--- config.mk ---
export PLATFORM = asap7
export DESIGN_NAME = disp_scan_flat
export DESIGN_NICKNAME = d
export VERILOG_FILES = /design/src/rtl/disp_scan_pkg.sv /design/src/rtl/disp_scan_if.sv /design/src/rtl/scan_prescaler.sv /design/src/rtl/disp_scan.sv /design/src/flat_wrapper.sv
export SDC_FILE = /design/constraint.sdc
export NUM_CORES = 1
export LEC_CHECK = 0
export BUFFER_PORTS_ARGS = -buffer_cell BUFx2_ASAP7_75t_R
export CORE_UTILIZATION = 54
export CORNER = BC
export CTS_CLUSTER_SIZE = 14
export DETAILED_ROUTE_END_ITERATION = 10
export GPL_ROUTABILITY_DRIVEN = 1
export GPL_TIMING_DRIVEN = 0
export PLACE_DENSITY = 0.84
export SYNTH_ARGS = -nofsm -noshare
export SYNTH_HDL_FRONTEND = slang
export SYNTH_SLANG_ARGS = --single-unit
--- constraint.sdc ---
# times in ps, capacitances in fF
create_clock -name clk -period 285 [get_ports clk]
set_input_delay 14.25 -clock clk [delete_from_list [all_inputs] [get_ports clk]]
set_output_delay 14.25 -clock clk [all_outputs]
set_load 10 [all_outputs]
--- src/rtl/disp_scan_pkg.sv ---
// Shared constants for the multiplexed seven-segment scanner.
// Also used by disp_scan_if and disp_scan (the LEADING_ZERO_BLANK_EN option lives in disp_scan.sv).
package disp_scan_pkg;

  localparam int DIGITS_DEF = 8;

  // Wide enough to index the largest legal digit count (8).
  localparam int IDX_W = 3;

  // Active-low anodes: every digit off.
  localparam logic [7:0] AN_ALL_OFF = 8'hFF;

endpackage

--- src/rtl/disp_scan_if.sv ---
// Load/display bundle between a display-word producer (master) and disp_scan (slave).
interface disp_scan_if
  import disp_scan_pkg::*;
#(
  parameter int DIGITS = DIGITS_DEF
);

  logic [4*DIGITS-1:0] value;
  logic [DIGITS-1:0]   digit_en;
  logic                load;
  logic                load_ack;
  logic [3:0]          nibble;
  logic [DIGITS-1:0]   an;
  logic                blank;
  logic                frame_start;

  modport master (
    output value, digit_en, load,
    input  load_ack, nibble, an, blank, frame_start
  );

  modport slave (
    input  value, digit_en, load,
    output load_ack, nibble, an, blank, frame_start
  );

endinterface

--- src/rtl/scan_prescaler.sv ---
// Free-running divider: tick is high for one clock out of every DIV_MAX+1.
module scan_prescaler #(
  parameter int DIV_MAX = 99999
) (
  input  logic clk,
  input  logic rst_n,
  output logic tick
);

  localparam int CNT_W = (DIV_MAX > 0) ? $clog2(DIV_MAX + 1) : 1;

  logic [CNT_W-1:0] cnt_q, cnt_d;

  always_comb begin
    tick  = (cnt_q == CNT_W'(DIV_MAX));
    cnt_d = tick ? '0 : cnt_q + 1'b1;
  end

  always_ff @(posedge clk) begin
    if (!rst_n) cnt_q <= '0;
    else        cnt_q <= cnt_d;
  end

endmodule

--- src/rtl/disp_scan.sv ---
// Time-multiplexed display scanner with double-buffered display word, swapped at frame end.
// Define LEADING_ZERO_BLANK_EN to darken leading zero digits (digit 0 always stays lit).
module disp_scan
  import disp_scan_pkg::*;
#(
  parameter int DIV_MAX = 99999,
  parameter int DIGITS  = DIGITS_DEF
) (
  input  logic       clk,
  input  logic       rst_n,
  disp_scan_if.slave bus
);

  localparam logic [IDX_W-1:0] LAST_IDX = IDX_W'(DIGITS - 1);

  logic                tick;
  logic                boundary;
  logic                capture;
  logic [IDX_W-1:0]    idx_q, idx_d;
  logic [4*DIGITS-1:0] stg_val_q, stg_val_d;
  logic [DIGITS-1:0]   stg_en_q, stg_en_d;
  logic [4*DIGITS-1:0] shd_val_q, shd_val_d;
  logic [DIGITS-1:0]   shd_en_q, shd_en_d;
  logic                pend_q, pend_d;
  logic [3:0]          nibble_q, nibble_d;
  logic [DIGITS-1:0]   an_q, an_d;
  logic                blank_q, blank_d;
  logic                load_ack_q, load_ack_d;
  logic                frame_start_q, frame_start_d;
  logic [DIGITS-1:0]   lz_blank;
  logic                lit;

  scan_prescaler #(.DIV_MAX(DIV_MAX)) u_prescaler (
    .clk   (clk),
    .rst_n (rst_n),
    .tick  (tick)
  );

  // NOTE: every always_comb output gets a default first, so no path can infer a latch.
  always_comb begin
    idx_d         = idx_q;
    stg_val_d     = stg_val_q;
    stg_en_d      = stg_en_q;
    shd_val_d     = shd_val_q;
    shd_en_d      = shd_en_q;
    pend_d        = pend_q;
    load_ack_d    = 1'b0;
    boundary      = tick && (idx_q == LAST_IDX);
    capture       = boundary && (pend_q || bus.load);
    frame_start_d = boundary;

    if (tick) idx_d = boundary ? '0 : idx_q + 1'b1;

    // A load landing on the swap cycle bypasses staging straight into the shadow.
    if (capture) begin
      shd_val_d  = bus.load ? bus.value    : stg_val_q;
      shd_en_d   = bus.load ? bus.digit_en : stg_en_q;
      pend_d     = 1'b0;
      load_ack_d = 1'b1;
    end else if (bus.load) begin
      stg_val_d = bus.value;
      stg_en_d  = bus.digit_en;
      pend_d    = 1'b1;
    end
  end

`ifdef LEADING_ZERO_BLANK_EN
  logic zero_run;

  // Walk down from the top digit; blank while everything seen so far is zero.
  always_comb begin
    zero_run = 1'b1;
    lz_blank = '0;
    for (int i = DIGITS - 1; i >= 0; i--) begin
      zero_run = zero_run && (shd_val_d[4*i +: 4] == 4'h0);
      if (i != 0) lz_blank[i] = zero_run;
    end
  end
`else
  assign lz_blank = '0;
`endif

  // Outputs are built from next-state values so they line up with the new index.
  always_comb begin
    nibble_d = 4'h0;
    lit      = 1'b0;
    for (int i = 0; i < DIGITS; i++) begin
      if (idx_d == IDX_W'(i)) begin
        nibble_d = shd_val_d[4*i +: 4];
        lit      = shd_en_d[i] && !lz_blank[i];
      end
    end
    an_d    = lit ? ~(DIGITS'(1) << idx_d) : AN_ALL_OFF[DIGITS-1:0];
    blank_d = !lit;
  end

  // NOTE: state uses non-blocking assignments so all flops update from the same pre-edge values.
  always_ff @(posedge clk) begin
    if (!rst_n) begin
      // NOTE: staging and shadow are plain registers and are cleared, so a reset also discards pending data.
      idx_q         <= '0;
      stg_val_q     <= '0;
      stg_en_q      <= '0;
      shd_val_q     <= '0;
      shd_en_q      <= '0;
      pend_q        <= 1'b0;
      nibble_q      <= 4'h0;
      an_q          <= AN_ALL_OFF[DIGITS-1:0];
      blank_q       <= 1'b1;
      load_ack_q    <= 1'b0;
      frame_start_q <= 1'b0;
    end else begin
      idx_q         <= idx_d;
      stg_val_q     <= stg_val_d;
      stg_en_q      <= stg_en_d;
      shd_val_q     <= shd_val_d;
      shd_en_q      <= shd_en_d;
      pend_q        <= pend_d;
      nibble_q      <= nibble_d;
      an_q          <= an_d;
      blank_q       <= blank_d;
      load_ack_q    <= load_ack_d;
      frame_start_q <= frame_start_d;
    end
  end

  assign bus.nibble      = nibble_q;
  assign bus.an          = an_q;
  assign bus.blank       = blank_q;
  assign bus.load_ack    = load_ack_q;
  assign bus.frame_start = frame_start_q;

endmodule

--- src/flat_wrapper.sv ---
// flat-port wrapper written by rule: the top's interface ports become plain ports
module disp_scan_flat import disp_scan_pkg::*;
#(
  parameter int DIV_MAX = 99999,
  parameter int DIGITS  = DIGITS_DEF
)
  (clk, rst_n, bus_value, bus_digit_en, bus_load, bus_load_ack, bus_nibble, bus_an, bus_blank, bus_frame_start);
  disp_scan_if #(.DIGITS(DIGITS)) bus_i ();
  input  logic clk;
  input  logic rst_n;
  input wire logic [$bits(bus_i.value)-1:0] bus_value;
  input wire logic [$bits(bus_i.digit_en)-1:0] bus_digit_en;
  input wire logic [$bits(bus_i.load)-1:0] bus_load;
  output wire logic [$bits(bus_i.load_ack)-1:0] bus_load_ack;
  output wire logic [$bits(bus_i.nibble)-1:0] bus_nibble;
  output wire logic [$bits(bus_i.an)-1:0] bus_an;
  output wire logic [$bits(bus_i.blank)-1:0] bus_blank;
  output wire logic [$bits(bus_i.frame_start)-1:0] bus_frame_start;
  assign bus_i.value = bus_value;
  assign bus_i.digit_en = bus_digit_en;
  assign bus_i.load = bus_load;
  assign bus_load_ack = bus_i.load_ack;
  assign bus_nibble = bus_i.nibble;
  assign bus_an = bus_i.an;
  assign bus_blank = bus_i.blank;
  assign bus_frame_start = bus_i.frame_start;
  disp_scan #(.DIV_MAX(DIV_MAX), .DIGITS(DIGITS)) u_core (.clk(clk), .rst_n(rst_n), .bus(bus_i));
endmodule
==> metrics.md, run 1 <==
| Metric | Value |
|---|---|
| Status | `finished with violations` |
| Failing checks | `setup timing` |
| Tot Pwr | `1494 uW` |
| Slew margin rel. | `0.8341` |
| Clk_skew | `3.143 ps` |
| Final GP Congestion | `0.5703` |
| Detailed Routing Iterations Pass 1 | `4` |
| Cell Area, Synth | `81.62 um2` |
| Main synth FF type | `DFFHQNx1` |
| Max-cap viol count | `0` |
| Critical path class | `flop to flop` |
| CTS H-tree lvls | `4` |
| Synthesized net count | `659` |
| DP Area | `88.69 um2` |
| Setup slack after layout | `-19.31 ps` |
| Vias in the first global route | `6,031` |
| Chip width | `14.29 um` |
| Vias | `6,701` |
| Area of the die | `204.3 um2` |
| Worst Max-Slew Pin Slew | `53.10 ps` |
| Insertion delay to the later sink of the worst-skew pair | `61 ps` |
| Design Area, Final | `103.7 um2` |
| CP required | `333 ps` |
| Maximum clock frequency | `3286 MHz` |
| CP top delay family | `simple AND/OR/NAND/NOR gates` |
| NumNets Final | `847` |
| Most frequent cells in the layout | `173 x BUFx2, 115 x DFFHQNx1, 99 x OA211x2` |
| Slowest-stage cell, CP | `OR5x1` |
| Pwr dens | `14,410 nW/um2` |
| Crit path time final | `304.3 ps` |
| Worst Path Arrival | `352 ps` |
| Crit. End Element | `flop` |
| Final Util | `0.6962` |
| Area growth, synth to finish | `27.05%` |
| RSZ-0062 raised after global routing | `yes` |
| Clock slew at reported path FFs | `10 ps` |
| CP peak stage delay | `42 ps` |
| Slew Viols, Final | `0` |
| Largest net degree at the start of global routing | `17` |
| Worst Path Max Fanout | `9` |
| Post-Syn Instances | `616` |
| Post-synthesis async set-or-reset flop share | `0` |
| IO buf count | `56` |
| Core box area | `148.9 um2` |
| Synth Register Bits | `116` |
| CTS tree | `done` |
| Grt total ovfl | `0` |
| Post-synth cell types | `37` |
| Final setup fails | `12` |
| ANT nets after route | `0` |
| Clock Path Buffers | `2` |
| WL per Instance | `2.159 um` |
| Buf/Inv on CP | `3` |
| Number of fill cells | `630` |
| Ratio of cells with drive above 1 in the final layout | `0.4951` |
| Hpwl dp | `1.275 mm` |
| CP cell instances | `OR5x1, BUFx3, OR5x1, BUFx6f, OR4x2, OA21x2, AO222x2, OR4x1, BUFx6f, NAND3x1` |
| First-pass GRT wire length | `3.023 mm` |
| # IOs | `58` |
| DR DRC count | `0` |
| Global-route usage over all layers | `0.1151` |
| Worst VDD drop | `4802 uV` |
| Sink Count | `116` |
| DR vias/cell | `7.413` |
| Lkg Pwr | `0.07445 uW` |
| Synth Warn # | `1` |
| Worst hold-check path type | `primary input to flop` |
| Root Buffer | `BUFx4` |
| Total CTS buffers | `17` |
| Critical Path Start Type | `flop` |
| Post-synthesis sequential area ratio | `0.4144` |
| Syn_area_per_cell | `0.1325 um2` |
| Die Height | `14.29 um` |
| Num rows | `45` |
| DRT Wirelength | `1.952 mm` |
| Starting Density | `0.5480` |
| DR iter-0 viols | `217` |
| Commonest non-fill, non-tap cell in the layout | `BUFx2` |
| Hold Vio Cnt, Final | `0` |
| Final clock period utilization by the worst path | `1.068` |
| # diodes | `0` |
through the flow:
stage | hold WS (ps) | TNS, ps | setup slack (ps) | std cells
after global placement | 37.62 | -602.5 | -31.53 | 762
after floorplan | 21.06 | -114.6 | -14.56 | 616
after detailed placement | 37.71 | -678.4 | -32.92 | 762
after global routing | 0.006460 | -222.2 | -23.31 | 904
final | 2.459 | -169.9 | -19.31 | 904
after CTS | 0.4116 | -136.7 | -16.16 | 893
cells by family (layout without fill, tap and decap cells):
family	Yosys count	after routing	synth area share
AOI/OAI and AO/OA	174	174	0.2358
buffers and inverters	88	286	0.06985
and+or+nand+nor	232	232	0.2681
xor gates and xnor gates	6	6	0.01179
DFF	116	116	0.4144
tightest hold or removal path, stage by stage:
cell and delay (ps):
BUFx2 10, BUFx2 12, AO21x1 15, OA211x2 22
Yosys cell counts (all sizes together), types with 3 or more instances:
| master | instances | area, um2 |
|---|---|---|
| OA21 | 12 | 1.225 |
| AND2 | 11 | 0.9623 |
| OR2 | 8 | 0.7290 |
| NAND3 | 8 | 1.283 |
| INV | 40 | 1.750 |
| OR3 | 12 | 1.152 |
| AND3 | 23 | 2.012 |
| XNOR2 | 3 | 0.4811 |
| AND4 | 6 | 0.6707 |
| OR4 | 19 | 2.027 |
| NOR2 | 46 | 4.024 |
| DFFHQN | 116 | 33.83 |
| BUF | 48 | 3.951 |
| XOR2 | 3 | 0.4811 |
| NAND2 | 91 | 7.961 |
| AO21 | 46 | 4.024 |
| OA211 | 99 | 11.55 |
| OR5 | 5 | 0.5832 |
| OA31 | 3 | 0.6561 |
| OAI21 | 6 | 0.6998 |
| NOR3 | 3 | 0.4811 |
final timing paths:
check | start | to | slack (ps) | cells after the start
worst min-delay path | bus_digit_en[4] | u_core.stg_en_q[4]$_SDFFE_PN0N_ | 2 | 4
worst min register to register | u_core.shd_val_q[21]$_SDFF_PN0_ | u_core.shd_val_q[21]$_SDFF_PN0_ | 44 | 2
worst max register to register | u_core.u_prescaler.cnt_q[0]$_SDFF_PP0_ | u_core.bus.an[1]$_SDFF_PN1_ | -19 | 10
worst max-delay path | u_core.u_prescaler.cnt_q[0]$_SDFF_PP0_ | u_core.bus.an[1]$_SDFF_PN1_ | -19 | 10
area by class of cell:
class / count / area (um2) / share of cell area
flip-flops and latches: 116 / 33.84 / 0.3263
multi-input cells: 412 / 42.27 / 0.4076
well taps: 90 / 2.624 / 0.02531
repair buffers: 170 / 13.27 / 0.1280
inverters: 40 / 1.750 / 0.01687
clock inverters: 1 / 0.07290 / 0.0007030
clock buffers: 28 / 4.957 / 0.04781
plain buffers: 47 / 4.913 / 0.04738
report_power, final:
| part | switching, uW | internal (uW) | leakage [uW] |
|---|---|---|---|
| clock | 249 | 466 | 0.00459 |
| sequential | 13.2 | 632 | 0.0186 |
| combinational | 62.8 | 71.4 | 0.0512 |
layer usage:
metal  up-vias  GRT usage  wire [um]
M2        3564     0.2552        677
M7           -          0          0
M5           2    0.03747         60
M6           0          0          0
M4          57    0.03327        244
M3         534     0.2331        971
M1        2544          -          -
timing repair:
action                                 4_1_cts  5_1_grt
hold buffers                                84        1
setup buffers                               17       10
resized for setup                           13       16
setup endpoints to repair                   42       41
endpoints found under the hold margin       79        1
gates cloned                                 1        1
pin swaps                                   12       13
flip-flops by register name, indices dropped and copies added, names as in the netlist:
signal / cells
u_core.stg_en_q: 8
u_core.u_prescaler.cnt_q: 17
u_core.pend_q: 1
u_core.idx_q: 3
u_core.bus.blank: 1
u_core.shd_en_q: 8
u_core.shd_val_q: 32
u_core.bus.load_ack: 1
u_core.bus.nibble: 4
u_core.bus.an: 8
u_core.stg_val_q: 32
u_core.bus.frame_start: 1
Note: power is estimated with default switching activity, not from simulation.
==> inputs of run 2 (changes only) <==
--- a/config.mk
+++ b/config.mk
@@ -6,13 +6,14 @@
 export NUM_CORES = 1
 export LEC_CHECK = 0
 export BUFFER_PORTS_ARGS = -buffer_cell BUFx2_ASAP7_75t_R
-export CORE_UTILIZATION = 54
+export CORE_UTILIZATION = 55
 export CORNER = BC
+export CTS_BUF_LIST = BUFx2_ASAP7_75t_R
 export CTS_CLUSTER_SIZE = 14
 export DETAILED_ROUTE_END_ITERATION = 10
 export GPL_ROUTABILITY_DRIVEN = 1
 export GPL_TIMING_DRIVEN = 0
-export PLACE_DENSITY = 0.84
+export PLACE_DENSITY = 0.86
 export SYNTH_ARGS = -nofsm -noshare
 export SYNTH_HDL_FRONTEND = slang
 export SYNTH_SLANG_ARGS = --single-unit
==> run 2 against run 1 <==
Critical endpoint is now u_core.bus.an[4]$_SDFF_PN1_. Combinational power barely moved. Sequential power decreased by 1%. Setup slack better by 2.3 ps. Non-clock buffer count fell by 3. Via count shrank 1.5%. Register-to-register slack better by 2 ps. First-iteration DRC count down 15%. Global-route usage grew 0.40 points. Critical path depth shrank 1. Routed wire length is 2.9% lower. The flow still finishes with violations (setup timing).
==> metrics.md, run 2 (synthesis results as in run 1) <==
| Metric | Value |
|---|---|
| Slew margin rel. | `0.8245 (-0.009502)` |
| Hpwl dp | `1.271 mm (-0.32%)` |
| Clock Path Buffers | `2 (unchanged)` |
| Vias | `6,599 (-1.5%)` |
| Largest net degree at the start of global routing | `17 (unchanged)` |
| Chip width | `14.18 um (-0.79%)` |
| Total CTS buffers | `17 (unchanged)` |
| Design Area, Final | `99.57 um2 (-4.0%)` |
| Crit path time final | `302.0 ps (-2.266 ps)` |
| DR DRC count | `0 (unchanged)` |
| DP Area | `88.63 um2 (about the same)` |
| Worst Max-Slew Pin Slew | `56.14 ps (+3.041 ps)` |
| DR iter-0 viols | `184 (-15%)` |
| M4 WL post-DR | `236 um (-3.3%)` |
| Maximum clock frequency | `3311 MHz (+0.75%)` |
| Root Buffer | `BUFx2` |
| NumNets Final | `844 (-0.35%)` |
| Sink Count | `116 (unchanged)` |
| Area of the die | `201.1 um2 (-1.6%)` |
| Worst VDD drop | `3762 uV (-22%)` |
| Max-cap viol count | `0 (unchanged)` |
| Clock slew at reported path FFs | `24 ps (+15 ps)` |
| Worst path most repeated cell | `OR5x1` |
| Num rows | `44 (-2.2%)` |
| Worst Path Max Fanout | `5 (-4)` |
| Vias in the first global route | `6,205 (+2.9%)` |
| RSZ-0062 raised after global routing | `yes` |
| Critical Path Start Type | `flop` |
| Buf/Inv on CP | `2 (-1)` |
| Hold Vio Cnt, Final | `0 (unchanged)` |
| Global-route usage over all layers | `0.1191 (+0.004030)` |
| Detailed Routing Iterations Pass 1 | `4 (unchanged)` |
| Most frequent cells in the layout | `197 x BUFx2, 116 x DFFHQNx1, 99 x OA211x2` |
| CTS H-tree lvls | `4 (unchanged)` |
| Final GP Congestion | `0.5781 (+1.4%)` |
| Routed M3 length | `953 um (-1.9%)` |
| Lkg Pwr | `0.06838 uW (-8.1%)` |
| Die Height | `14.18 um (-0.79%)` |
| Crit. End Element | `flop` |
| DR vias/cell | `7.316 (-1.3%)` |
| CP top delay family | `simple AND/OR/NAND/NOR gates` |
| Final setup fails | `10 (-2)` |
| First-pass GRT wire length | `3.014 mm (-0.30%)` |
| Failing checks | `setup timing` |
| # diodes | `0 (unchanged)` |
| CTS tree | `done` |
| Final Util | `0.6898 (-0.006433)` |
| Worst hold-check path type | `primary input to flop` |
| Slew Viols, Final | `0 (unchanged)` |
| Status | `finished with violations` |
| Ratio of cells with drive above 1 in the final layout | `0.4902 (-0.004914)` |
| Area growth, synth to finish | `21.99%` |
| CP cell instances | `OR5x1, OR5x1, BUFx6f, OR4x2, OA21x2, AO222x2, OR4x1, BUFx3, NAND3x1` |
| Insertion delay to the later sink of the worst-skew pair | `59 ps (-2 ps)` |
| Commonest non-fill, non-tap cell in the layout | `BUFx2` |
| IO buf count | `56 (unchanged)` |
| DRT Wirelength | `1.896 mm (-2.9%)` |
| Pwr dens | `11,270 nW/um2 (-22%)` |
| Setup slack after layout | `-17.04 ps (+2.266 ps)` |
| CP required | `329 ps (-4 ps)` |
| Final clock period utilization by the worst path | `1.060 (-0.007952)` |
| # IOs | `58 (unchanged)` |
| Worst Path Arrival | `346 ps (-7 ps)` |
| CP peak stage delay | `45 ps (+4 ps)` |
| Biggest regs | `u_core.shd_val_q: 32 flops, u_core.stg_val_q: 32 flops, u_core.u_prescaler.cnt_q: 17 flops` |
| Starting Density | `0.5655 (+0.01744)` |
| Grt total ovfl | `0 (unchanged)` |
| Critical path class | `flop to flop` |
| ANT nets after route | `0 (unchanged)` |
| Core box area | `144.3 um2 (-3.1%)` |
| Wire length on M2 | `663 um (-2.1%)` |
| Clk_skew | `5.347 ps (+2.204 ps)` |
| Slowest-stage cell, CP | `OR5x1` |
| WL per Instance | `2.102 um (-2.7%)` |
==> run 2: changes by cell type in the layout (fill, tap and decap cells not counted), moves of 3 or more <==
cell	previous run	this run
BUFx12	3	0
BUFx4f	10	0
NAND2x1	88	91
BUFx6f	14	11
NAND2x2	3	0
INVx4	0	3
INVx2	0	7
BUFx10	16	0
BUFx2	173	197
BUFx12f	4	1
==> run 2: worst register-to-register path, stage delays in order (launching register included) <==
cell	delay [ps]
DFFHQNx1	40
OR5x1	43
OR5x1	46
BUFx6f	20
OR4x2	28
OA21x2	14
AO222x2	31
OR4x1	35
BUFx3	23
NAND3x1	11
==> run 2: final timing paths <==
path / to / startpoint / cells past startpoint / slack (ps)
min reg2reg: u_core.shd_en_q[7]$_SDFF_PN0_ / u_core.shd_en_q[7]$_SDFF_PN0_ / 2 / 44
min: u_core.shd_en_q[1]$_SDFF_PN0_ / bus_digit_en[1] / 4 / 4
max reg2reg: u_core.bus.an[4]$_SDFF_PN1_ / u_core.u_prescaler.cnt_q[4]$_SDFF_PP0_ / 9 / -17
max: u_core.bus.an[4]$_SDFF_PN1_ / u_core.u_prescaler.cnt_q[4]$_SDFF_PP0_ / 9 / -17
==> run 2: area by class of cell <==
type                    instances  area (um2)
plain buffers                  47       4.476
flip-flops and latches        116       33.83
fillers                       636       44.78
repair buffers                167       12.58
inverters                      40       1.750
multi-input cells             412       42.09
clock inverters                12      0.8165
clock buffers                  20       1.458
well taps                      88       2.566
==> run 2: per-layer routing <==
layer	part of all wire	up-vias	GRT usage
M7	0	-	0
M6	0	0	0
M5	0.022	0	0.02858
M4	0.12	57	0.03766
M3	0.50	517	0.2471
M2	0.35	3484	0.2639
M1	-	2541	-
==> run 2: where the power goes <==
group	leakage [uW]	switching, uW	internal, uW	total (uW)
Sequential	0.0186	13.3	624	637
Combinational	0.0484	62.6	72.1	135
Clock	0.00139	240	110	350
==> run 2: metrics by stage <==
step	total power [uW]	hold slack [ps]	TNS, ps	std cells	setup slack (ps)
CTS	1117	0.3033	-160.5	891	-19.00
detailed placement	763.9	37.77	-664.3	760	-34.17
global placement	762.0	37.65	-633.1	760	-33.87
global route	1145	0.3135	-181.1	902	-20.95
floorplan	737.3	21.06	-114.6	616	-14.56
finish	1122	4.048	-138.8	902	-17.04
==> run 2: timing repair <==
action	CTS	global route
setup buffers	12	7
resized for setup	2	10
endpoints found under the setup margin	42	33
hold buffers	85	5
pin swaps	7	3
gates cloned	2	0
hold endpoints to repair	79	7
==> inputs of run 3 (changes only) <==
--- a/config.mk
+++ b/config.mk
@@ -6,14 +6,16 @@
 export NUM_CORES = 1
 export LEC_CHECK = 0
 export BUFFER_PORTS_ARGS = -buffer_cell BUFx2_ASAP7_75t_R
-export CORE_UTILIZATION = 55
+export CORE_UTILIZATION = 54
 export CORNER = BC
-export CTS_BUF_LIST = BUFx2_ASAP7_75t_R
+export CTS_BUF_LIST = BUFx8_ASAP7_75t_R BUFx16f_ASAP7_75t_R
 export CTS_CLUSTER_SIZE = 14
 export DETAILED_ROUTE_END_ITERATION = 10
 export GPL_ROUTABILITY_DRIVEN = 1
 export GPL_TIMING_DRIVEN = 0
-export PLACE_DENSITY = 0.86
+export MAX_ROUTING_LAYER = M5
+export PLACE_DENSITY = 0.85
+export REMOVE_ABC_BUFFERS = 1
 export SYNTH_ARGS = -nofsm -noshare
 export SYNTH_HDL_FRONTEND = slang
 export SYNTH_SLANG_ARGS = --single-unit
==> run 3 against run 2 <==
The flow finishes with violations (hold timing, setup timing). Critical endpoint is now u_core.bus.an[5]$_SDFF_PN1_. Cell area rose by 1.5%. Count of clock-buffer cells in the layout did not move. Core utilization fell by 1.1 points.
==> metrics.md, run 3 (synthesis results as in run 1) <==
| Metric | Value |
|---|---|
| Status | `finished with violations` |
| Failing checks | `hold timing, setup timing` |
| Comb power frac | `0.073 (-0.047)` |
| Power share of the clock group | `0.534 (+0.222)` |
| First-pass GRT wire length | `2.753 mm (-8.7%)` |
| Sw frac | `0.2146 (-0.06686)` |
| CP peak stage delay | `46 ps (about the same)` |
| Num rows | `45 (+2.3%)` |
| Detailed Routing Iterations Pass 1 | `4 (unchanged)` |
| Final setup fails | `14 (+4)` |
| Grt total ovfl | `0 (unchanged)` |
| Clock slew at reported path FFs | `9 ps (-15 ps)` |
| ANT nets after route | `0 (unchanged)` |
| Crit. End Element | `flop` |
| Tot Pwr | `1647 uW (+47%)` |
| Hpwl dp | `951.9 um (-25%)` |
| Worst Path Arrival | `346 ps (about the same)` |
| Post-Layout Cell Count | `850 (-5.8%)` |
| Area of the die | `204.3 um2 (+1.6%)` |
| Worst hold-check path type | `primary input to flop` |
| Part of the power in registers | `0.393 (-0.175)` |
| CP cell instances | `OR5x2, OR5x2, BUFx6f, OR4x2, OA21x2, AO222x2, OR4x2, NAND3x1` |
| Critical path class | `flop to flop` |
| Setup slack after layout | `-21.09 ps (-4.050 ps)` |
| Max-cap viol count | `0 (unchanged)` |
| Clock Path Buffers | `2 (unchanged)` |
| DR DRC count | `0 (unchanged)` |
| Insertion delay to the later sink of the worst-skew pair | `63 ps (+4 ps)` |
| Vias in the first global route | `5,920 (-4.6%)` |
| RSZ-0062 raised after global routing | `yes` |
| Die Height | `14.29 um (+0.80%)` |
| Total CTS buffers | `17 (unchanged)` |
| WL per Instance | `2.029 um (-3.5%)` |
| # IOs | `58 (unchanged)` |
| Ratio of cells with drive above 1 in the final layout | `0.4645 (-0.02570)` |
| Lkg Pwr | `0.07288 uW (+6.6%)` |
| Largest net degree at the start of global routing | `106 (+89)` |
| Internal power | `1294 uW (+60%)` |
| IO buf count | `57 (+1.8%)` |
| Pwr dens | `16,310 nW/um2 (+45%)` |
| CTS H-tree lvls | `4 (unchanged)` |
| Crit path time final | `306.1 ps (+4.050 ps)` |
| DR vias/cell | `7.299 (-0.23%)` |
| Slew Viols, Final | `0 (unchanged)` |
| Critical Path Start Type | `flop` |
| Switching power | `353.4 uW (+12%)` |
| Core box area | `148.9 um2 (+3.2%)` |
| Worst Path Max Fanout | `5 (unchanged)` |
| Placed Cells | `717 (-5.7%)` |
| CP required | `325 ps (-4 ps)` |
| CTS tree | `done` |
| Sink Count | `116 (unchanged)` |
| Vias | `6,204 (-6.0%)` |
| DRT Wirelength | `1.725 mm (-9.0%)` |
| DR iter-0 viols | `153 (-17%)` |
| Most frequent cells in the layout | `116 x BUFx2, 116 x DFFHQNx1, 99 x OA211x2` |
| Worst hold slack | `-2.046 ps (-6.094 ps)` |
| Final GP Congestion | `0.5904 (+2.1%)` |
| Chip width | `14.29 um (+0.80%)` |
| Area growth, synth to finish | `23.78%` |
| NumNets Final | `792 (-6.2%)` |
| Slew margin rel. | `0.1089 (-0.7157)` |
| Root Buffer | `BUFx8` |
| Slowest-stage cell, CP | `OR5x2` |
| Global-route usage over all layers | `0.1333 (+0.01420)` |
| Hold Vio Cnt, Final | `8 (+8)` |
| Biggest regs | `u_core.shd_val_q: 32 flops, u_core.stg_val_q: 32 flops, u_core.u_prescaler.cnt_q: 17 flops` |
| Clk_skew | `10.84 ps (+5.498 ps)` |
| Worst Max-Slew Pin Slew | `285.2 ps (+229.0 ps)` |
| Starting Density | `0.5480 (-0.01744)` |
| Worst VDD drop | `5722 uV (+52%)` |
| # diodes | `0 (unchanged)` |
| Maximum clock frequency | `3267 MHz (-1.3%)` |
| Final clock period utilization by the worst path | `1.074 (+0.01421)` |
==> run 3: timing repair <==
action	CTS	global route
gates cloned	7	1
hold endpoints to repair	74	0
setup buffers	26	10
hold buffers	60	0
gates resized for setup	18	11
pin swaps	11	26
setup endpoints to repair	88	28
==> run 3: path summary, 6_finish.rpt <==
path / from / endpoint / slack, ps / cells after the start
hold reg to reg: u_core.shd_en_q[7]$_SDFF_PN0_ / u_core.shd_en_q[7]$_SDFF_PN0_ / 45 / 2
setup reg to reg: u_core.u_prescaler.cnt_q[0]$_SDFF_PP0_ / u_core.bus.an[5]$_SDFF_PN1_ / -21 / 8
setup / recovery: u_core.u_prescaler.cnt_q[0]$_SDFF_PP0_ / u_core.bus.an[5]$_SDFF_PN1_ / -21 / 8
hold / removal: bus_value[21] / u_core.stg_val_q[21]$_SDFFE_PN0N_ / -2 / 4
==> run 3: per-stage QoR <==
stage / hold WS, ps / setup WS, ps / setup TNS [ps] / utilization / area, um2
after floorplan: 9.554 / -234.8 / -10068 / - / 77.67
after global placement: 37.58 / -309.8 / -17844 / 0.5670 / 84.45
final: -2.046 / -21.09 / -215.6 / 0.6783 / 101.0
after global routing: -0.1478 / -17.08 / -187.5 / 0.6783 / 101.0
after CTS: 0.2830 / -13.18 / -113.6 / 0.6708 / 99.90
after detailed placement: 37.66 / -127.4 / -8388 / 0.5714 / 85.10
==> run 3: critical path: cells and delay by family, from the launching register on <==
family	cells	cell delay (ps)
AOI/OAI and AO/OA	2	46
buffers and inverters	1	18
DFF	1	37
and+or+nand+nor	5	179
==> run 3: cell type report <==
cell class	instances	area (um2)
clock buffer	20	5.832
inverter	40	1.750
clock inverter	10	0.5395
tap	90	2.624
multi-input combinational	416	43.05
timing repair buffer	158	13.40
sequential	116	33.83
fill	658	47.91
==> run 3: per-layer routing <==
| metal | vias to the layer above | GRT usage | routed length, um |
|---|---|---|---|
| M3 | 357 | 0.2055 | 861 |
| M6 | 0 | - | 0 |
| M7 | - | - | 0 |
| M5 | 0 | 0.03208 | 50 |
| M1 | 2441 | - | - |
| M2 | 3349 | 0.2303 | 643 |
| M4 | 57 | 0.03078 | 171 |
==> run 3: power by group through the flow <==
| stage | Clock [uW] | Combinational (uW) | Sequential [uW] |
|---|---|---|---|
| after floorplan | 0 | 57.9 | 661 |
| after global placement | 0 | 95.5 | 662 |
| after detailed placement | 0 | 97.0 | 663 |
| after CTS | 880 | 117 | 647 |
| after global routing | 907 | 126 | 647 |
| final | 880 | 121 | 647 |
